===== src/rtl/ring_alert_pkg.sv =====
// Shared types and width helpers for the phone-alert controller.
package ring_alert_pkg;

  typedef enum logic [1:0] {
    IDLE = 2'd0,
    ON   = 2'd1,
    OFF  = 2'd2
  } state_e;

  // Index width for n sources; a single source still needs one bit.
  function automatic int src_w(input int n);
    return (n > 1) ? $clog2(n) : 1;
  endfunction

endpackage


===== src/rtl/ring_alert_ctrl_prio_pick.sv =====
// Fixed-priority picker: lowest set request index wins, reported encoded.
module prio_pick #(
  parameter int N = 4,
  parameter int W = 2
) (
  input  logic [N-1:0] req,
  output logic [W-1:0] idx,
  output logic         valid
);

  logic [N-1:0] grant;

  for (genvar gi = 0; gi < N; gi++) begin : g_grant
    if (gi == 0) begin : g_first
      assign grant[gi] = req[gi];
    end else begin : g_rest
      assign grant[gi] = req[gi] & ~(|req[gi-1:0]);
    end
  end

  // grant is one-hot, so OR-ing the indices yields the winner's index.
  always_comb begin
    idx = '0;
    for (int i = 0; i < N; i++) begin
      if (grant[i]) idx = idx | W'(i);
    end
  end

  assign valid = |req;

endmodule


===== src/rtl/ring_alert_ctrl.sv =====
// Incoming-call alert controller: arbitrates call sources and drives the
// ringer or motor in an ON/OFF cadence until answer, hang-up or timeout.
module ring_alert_ctrl
  import ring_alert_pkg::*;
#(
  parameter int N_SRC      = 4,
  parameter int ON_CYC     = 4,
  parameter int OFF_CYC    = 2,
  parameter int MAX_BURSTS = 3,
  localparam int SRC_W     = src_w(N_SRC)
) (
  input  logic             clk,
  input  logic             areset,
  input  logic [N_SRC-1:0] ring,
  input  logic             vibrate_mode,
  input  logic             silent_mode,
  input  logic             ack,
  output logic             ringer,
  output logic             motor,
  output logic             busy,
  output logic [SRC_W-1:0] active_src,
  output logic             missed
);

  localparam int PH_MAX = (ON_CYC > OFF_CYC) ? ON_CYC : OFF_CYC;
  localparam int PH_W   = $clog2(PH_MAX + 1);
  localparam int BU_W   = $clog2(MAX_BURSTS + 1);
  localparam logic [PH_W-1:0] ON_LAST  = PH_W'(ON_CYC - 1);
  localparam logic [PH_W-1:0] OFF_LAST = PH_W'(OFF_CYC - 1);
  localparam logic [BU_W-1:0] BU_LAST  = BU_W'(MAX_BURSTS - 1);

  state_e             state_q, state_d;
  logic [PH_W-1:0]    phase_q, phase_d;
  logic [BU_W-1:0]    burst_q, burst_d;
  logic [N_SRC-1:0]   mask_q, mask_d;
  logic [SRC_W-1:0]   src_q, src_d;
  logic               missed_q, missed_d;

  logic [N_SRC-1:0]   src_sel;
  logic [SRC_W-1:0]   pick_idx;
  logic               pick_valid;
  logic               hangup;
  logic               timeout;
  logic               mask_set;

  prio_pick #(.N(N_SRC), .W(SRC_W)) u_pick (
    .req   (ring & ~mask_q),
    .idx   (pick_idx),
    .valid (pick_valid)
  );

  for (genvar gi = 0; gi < N_SRC; gi++) begin : g_sel
    assign src_sel[gi] = (src_q == SRC_W'(gi));
  end

  assign hangup = ~(|(ring & src_sel));

  always_comb begin
    state_d  = state_q;
    phase_d  = phase_q;
    burst_d  = burst_q;
    src_d    = src_q;
    missed_d = 1'b0;
    timeout  = 1'b0;
    mask_set = 1'b0;

    case (state_q)
      IDLE: begin
        if (pick_valid) begin
          state_d = ON;
          phase_d = '0;
          burst_d = '0;
          src_d   = pick_idx;
        end
      end
      ON: begin
        if (phase_q == ON_LAST) begin
          state_d = OFF;
          phase_d = '0;
        end else begin
          phase_d = phase_q + PH_W'(1);
        end
      end
      OFF: begin
        if (phase_q == OFF_LAST) begin
          burst_d = burst_q + BU_W'(1);
          phase_d = '0;
          if (burst_q == BU_LAST) begin
            state_d = IDLE;
            timeout = 1'b1;
          end else begin
            state_d = ON;
          end
        end else begin
          phase_d = phase_q + PH_W'(1);
        end
      end
      default: state_d = IDLE;
    endcase

    // Answer beats hang-up beats timeout; a hang-up coinciding with timeout
    // still masks the source so it is not immediately re-alerted.
    if (state_q != IDLE) begin
      if (ack) begin
        state_d = IDLE;
      end else if (hangup) begin
        state_d  = IDLE;
        missed_d = 1'b1;
        mask_set = timeout;
      end else if (timeout) begin
        missed_d = 1'b1;
        mask_set = 1'b1;
      end
    end

    mask_d = (mask_q & ring) | (src_sel & {N_SRC{mask_set}});
  end

  always_ff @(posedge clk or posedge areset) begin
    if (areset) begin
      state_q  <= IDLE;
      phase_q  <= '0;
      burst_q  <= '0;
      mask_q   <= '0;
      src_q    <= '0;
      missed_q <= 1'b0;
    end else begin
      state_q  <= state_d;
      phase_q  <= phase_d;
      burst_q  <= burst_d;
      mask_q   <= mask_d;
      src_q    <= src_d;
      missed_q <= missed_d;
    end
  end

  assign busy       = (state_q != IDLE);
  assign ringer     = (state_q == ON) & ~vibrate_mode & ~silent_mode;
  assign motor      = (state_q == ON) &  vibrate_mode & ~silent_mode;
  assign active_src = src_q;
  assign missed     = missed_q;

endmodule


===== config.mk =====
export PLATFORM = ihp-sg13g2
export DESIGN_NAME = ring_alert_ctrl
export DESIGN_NICKNAME = d
export VERILOG_FILES = /design/src/rtl/ring_alert_pkg.sv /design/src/rtl/ring_alert_ctrl_prio_pick.sv /design/src/rtl/ring_alert_ctrl.sv
export SDC_FILE = /design/constraint.sdc
export NUM_CORES = 1
export LEC_CHECK = 0
export BUFFER_PORTS_ARGS = -buffer_cell sg13g2_buf_4
export CELL_PAD_IN_SITES_DETAIL_PLACEMENT = 0
export CELL_PAD_IN_SITES_GLOBAL_PLACEMENT = 1
export CORE_AREA = 18 18 81 84
export CTS_CLUSTER_SIZE = 6
export DETAILED_ROUTE_END_ITERATION = 12
export DIE_AREA = 0 0 99 102
export PLACE_DENSITY_LB_ADDON = 0.1
export SETUP_SLACK_MARGIN = 0.2
export SLEW_MARGIN = 5
export SYNTH_ARGS = -nofsm -noshare
export SYNTH_HDL_FRONTEND = slang
export SYNTH_SLANG_ARGS = --single-unit

===== constraint.sdc =====
create_clock -name clk -period 2.15 [get_ports clk]
set_clock_uncertainty 0.1 [all_clocks]
set_input_delay 0.215 -clock clk [delete_from_list [all_inputs] [get_ports clk]]
set_output_delay 0.215 -clock clk [all_outputs]
set_load 0.02 [all_outputs]

==> impl_metrics.yaml, run 1 <==
yosys:
  yosys_warnings: 1
  netlist_top_cells_count: "dfrbpq_1 (14), nand2b_1 (12), o21ai_1 (10), inv_1 (8)"
  yosys.area_share.simple_pct: 27.2
  synth_ff_type: "dfrbpq_1"
  synth_comb_area_leader: "simple AND/OR/NAND/NOR gates"
  synth_most_common_cell: "dfrbpq_1"
  yosys-top-cells-area: "dfrbpq_1 (43%), nand2b_1 (6.9%), o21ai_1 (5.7%), a21oi_1 (4.0%), a22oi_1 (3.4%)"
  avgSynthCellArea_um2: 15.7
  yosys.area.top_type: "dfrbpq_1"
  synthCells: 101
  ys_seq_elements: 14
  synth_compound_area_share_pct: 14.8
  syn_area_um2: 1590
  synth_cell_types: 26
  synthMuxAreaShare_pct: 4.69
  yosysSeqAreaShare_pct: 43.2
  synthXorXnorAreaFrac_pct: 0.914
  synth_nets: 110
  synth_top_area_share_pct: 43.2
setup_path:
  worstSetupPathType: "flop to primary output"
  crit_chain: "buf_1 > nand2b_1 > nor3_1 > buf_4"
  critPathCaptureType: "primary output"
  cp_data_arrival_time_ps: 960
  start_kind: "flop"
  critPathMaxStageDelay_ps: 220
  path_max_fanout: 8
  critPathTopFamily: "buffers and inverters"
  slowest_stage: "dfrbpq_1"
  critical_path_required_ps: 1840
  path_buf_inv: 2
power_and_ir_drop:
  p_leak_nw: 148
  powerDensity_nw_per_um2: 484
  ir_drop_v: 0.00309
  power_mw: 0.849
timing:
  finalSetupTns_ps: 0
  fmax_ghz: 0.783
  slew_headroom_pct: 89.3
  hold_viol_final: 0
  finalSetupViolCount: 0
  drv_fanout: 0
  finalMaxSlewViolations: 0
  tightest_slew_ps: 269
  fin_crit_ps: 1280
  rsz0062_at_grt: "no"
  fin_crit_sh_pct: 59.4
detailed_routing:
  first_pass_iters: 4
  metal4_length_um: 87
  via_per_inst: 6.23
  wl_metal2_um: 1440
  drtIter0Drc: 52
  drt-total-wl_um: 2760
  wl_per_cell_um: 23.2
  drtAntennaViolNets: 0
  drc: 0
  routed-wl-metal3_um: 1230
  vias: 741
floorplanning:
  rows: 17
  io_pins: 15
  dieWidth_um: 99
  die_area_um2: 10100
  initial_utilization_pct: 39.6
  core-area_um2: 4010
  die_height_um: 102
  taps: 0
global_routing:
  grt_max_degree: 9
  grtUsageTotal_pct: 4.18
  antenna_found_initial: 0
  grt_overflow: 0
  grt_pass1_vias: 749
  grt_pass1_wl_um: 4560
final_layout:
  fillers: 252
  nets: 130
  antenna_cells: 0
  finalNonFillerCells: 119
  drive_above_1_share_pct: 17.6
  area_growth_pct: 10.4
run:
  maxCapViolCount: 0
min_path:
  hold_class: "input pin to flop"
cts:
  path_clk_slew_ps: 80
  postCtsResizedCells: 0
  hold_buffers: 0
  clk_path_buf_depth: 2
  ctsRootBufferMaster: "buf_2"
  cts.sinks: 14
  cts_tree: "built"
  cts_setup_buffers: 0
  cts_buffers: 3
  insertion_delay_ps: 180
  cts_max_level: 1
place:
  gp_congestion: 0.527
  dp_hpwl_um: 2250
  numPortBuffers: 14
  dp_cells: 116
status:
  outcome: "finished clean"
[flip-flops by register name (all words and copies together), names as in the netlist]
signal and count:
mask_q 4, active_src 2, burst_q 2, state_q 2
missed 1, phase_q 3
[cell usage in the layout, fill, tap and decap left out, types with 5 or more instances in the layout]
cell and n:
dfrbpq_1 14, buf_4 14, nand2b_1 12, o21ai_1 10, inv_1 8, nand2_1 7
a21oi_1 7, nor2_1 6, a22oi_1 5, nor2b_1 5, buf_1 5
[worst reg2reg max path, stage by stage, from the launching register on]
cell	delay [ps]
dfrbpq_1	210
buf_1	140
nor2b_2	100
and3_2	200
nand3b_1	190
o21ai_1	130
[final timing paths]
check | start | to | slack [ps] | cells past startpoint
min reg2reg | mask_q[2] | mask_q[2] | 200 | 2
min | ack | state_q[1] | 60 | 2
max reg2reg | state_q[0] | mask_q[0] | 940 | 5
max in group asynchronous | areset | mask_q[0] | 1380 | 3
min in group asynchronous | areset | state_q[1] | 270 | 2
max | state_q[0] | ringer | 870 | 4
[kinds of logic (layout without fill, tap and decap cells)]
family	after synthesis	in the layout
flip-flops	14	14
AND/OR/NAND/NOR	47	47
XOR/XNOR	1	1
multiplexers	3	3
buffers and inverters	12	30
AO/OA/AOI/OAI	24	24
[routing by layer]
layer	global-route usage, %	vias up	part of all wire [%]
Metal1	-	395	-
Metal2	10.5	332	52
Metal3	6.61	14	45
Metal4	0	0	3.2
Metal5	0	-	0
[where the power goes]
group          internal (mW)  switching (mW)
sequential             0.420          0.0372
combinational          0.153           0.162
clock                 0.0281          0.0499
[area by class of cell]
cell class	count	area [µm²]	share of cell area (%)
Inverter	8	43.5	2.48
Timing Repair Buffer	19	240	13.7
Sequential cell	14	686	39.1
Multi-Input combinational cell	75	757	43.2
Clock buffer	3	27.2	1.55
[stage by stage]
| stage | util, % | hold slack [ps] | instance area [µm²] | worst slack (ps) |
|---|---|---|---|---|
| floorplan | - | 160 | 1590 | 1080 |
| global placement | 43.0 | 183 | 1730 | 1030 |
| detailed placement | 43.0 | 185 | 1730 | 967 |
| CTS | 43.7 | 50.7 | 1750 | 850 |
| global route | 43.7 | 38.3 | 1750 | 731 |
| finish | 43.7 | 56.8 | 1750 | 873 |
Note: power is estimated with default switching activity, not from simulation.
==> run 2, diff against run 1 <==
CORE_AREA = default   (was 18 18 81 84)
CORE_UTILIZATION = 40   (was default)
DIE_AREA = default   (was 0 0 99 102)
clock period = 1 ns   (was 2.15 ns; I/O delays follow)
==> run 2 against run 1 <==
The run now ends with negative setup slack unresolved. Clock-buffer cell count stayed put. Worst setup slack got worse by 1000 ps. Routed wire length rose by 36%. Sequential share of layout area fell by 11 points.
==> impl_metrics.yaml, run 2 (same netlist as run 1, synthesis figures left out) <==
status:
  outcome: "finished, violations left"
  violations: "negative setup slack"
min_path:
  holdPathStages: 3
  hold_class: "input pin to flop"
  hp-start: "ack"
  hold_end: "missed"
cts:
  cts.sinks: 14
  clk_path_buf_depth: 2
  cts_tree: "built"
  path_clk_slew_ps: 80
  insertion_delay_ps: 180
  cts_max_level: 1
  ctsRootBufferMaster: "buf_2"
  cts_buffers: 3
global_routing:
  grtUsageTotal_pct: 5.68
  grt_overflow: 0
  grt_pass1_wl_um: 5900
  grt_max_degree: 9
  grt_pass1_vias: 956
  antenna_found_initial: 0
timing:
  rsz0062_at_grt: "yes"
  drv_fanout: 0
  fin_crit_ps: 1170
  finalSetupTns_ps: -1190
  hold_viol_final: 0
  tightest_slew_ps: 256
  layout_setup_ws_ps: -171
  finalSetupViolCount: 17
  slew_headroom_pct: 89.8
  fmax_ghz: 0.854
  worst_hold_slack_ps: 37.6
  fin_crit_sh_pct: 117
  finalMaxSlewViolations: 0
floorplanning:
  initial_utilization_pct: 42.1
  io_pins: 15
  die_area_um2: 9600
  core-area_um2: 3770
  die_height_um: 98
  taps: 0
  dieWidth_um: 98
  rows: 16
final_layout:
  reg_top3: "mask_q: 4 flops, phase_q: 3 flops"
  final_common_cell: "buf_1"
  drive_above_1_share_pct: 34.4
  fin_util_pct: 64.8
  antenna_cells: 0
  stdcell_area_um2: 2450
  fillers: 186
  area_growth_pct: 54.1
  largest_reg_flops: 4
  nets: 174
  layout_common_cells: "buf_1 (26), buf_4 (12), nand2b_1 (11), buf_8 (11)"
  largest-register: "mask_q"
place:
  dp_slack_ps: -9.24
  dp_hpwl_um: 2380
  postPlaceCellArea_um2: 1860
  numPortBuffers: 14
  gp_congestion: 0.504
power_and_ir_drop:
  p_leak_nw: 107
  powerDensity_nw_per_um2: 953
  ir_drop_v: 0.00804
detailed_routing:
  drtAntennaViolNets: 0
  first_pass_iters: 4
  vias: 946
  drc: 0
  drtIter0Drc: 93
  wl_metal2_um: 2030
  wl_per_cell_um: 23.0
  metal4_length_um: 194
  routed-wl-metal3_um: 1520
  drt-total-wl_um: 3740
  via_per_inst: 5.80
setup_path:
  critical_path_required_ps: 960
  start_kind: "flop"
  ff2ff_setup_slack_ps: -170
  timing.rr.start: "state_q[1]"
  path_max_fanout: 4
  worstSetupPathType: "flop to flop"
  cp_data_arrival_time_ps: 1130
  r2r-end: "state_q[0]"
  critPathCaptureType: "flop"
  r2r_cells: 8
run:
  maxCapViolCount: 0
-- run 2: cell count changes in the layout (fill, tap and decap cells not counted), sizes merged --
cell	change
dlygate4sd3	+5
buf	+39
-- run 2: report_power, final --
group	switching [mW]	total [mW]	internal [mW]
Clock	0.115	0.176	0.0607
Combinational	0.517	1.19	0.671
Sequential	0.0543	0.966	0.912
Total	0.687	2.33	1.64
-- run 2: metal layers --
metal | vias to the layer above | GRT usage [%] | part of all wire [%]
Metal1 | 487 | - | -
Metal2 | 426 | 15.0 | 54
Metal3 | 33 | 8.39 | 40
Metal4 | 0 | 0.262 | 5.2
Metal5 | - | 0 | 0
-- run 2: worst max-delay path by stage --
stage,start,depth (start not counted),end
after floorplan,state_q[1],5,mask_q[0]
after global placement,phase_q[0],5,state_q[1]
after detailed placement,phase_q[0],5,state_q[0]
after CTS,state_q[1],5,ringer
after global routing,state_q[1],8,state_q[0]
final,state_q[1],8,state_q[0]
-- run 2: critical path: stages (launching register included) --
cell and delay [ps]:
dfrbpq_2 220, buf_8 70, buf_8 70, buf_16 60
buf_16 60, nand2b_1 90, nor4_2 180, o21ai_1 100
o21ai_1 100
-- run 2: stage by stage --
step                      total power, mW  instances
after floorplan                      1.54        101
after global placement               1.74        130
after detailed placement             1.73        130
after CTS                            2.16        153
after global routing                 2.46        163
final                                2.33        163
-- run 2: repair_timing --
| item | CTS | global route |
|---|---|---|
| setup endpoints to repair | 19 | 19 |
| hold buffers | 5 | 0 |
| hold endpoints to repair | 5 | 0 |
| pin swaps | 6 | 13 |
| gates resized for setup | 24 | 16 |
| setup buffers | 15 | 10 |
-- run 2: layout make-up --
| class | instances | area (µm²) | area share, % |
|---|---|---|---|
| multi-input combinational | 75 | 820 | 33.5 |
| clock buffer | 3 | 27.2 | 1.11 |
| timing repair buffer | 63 | 858 | 35.1 |
| sequential | 14 | 693 | 28.3 |
| inverter | 8 | 47.2 | 1.93 |
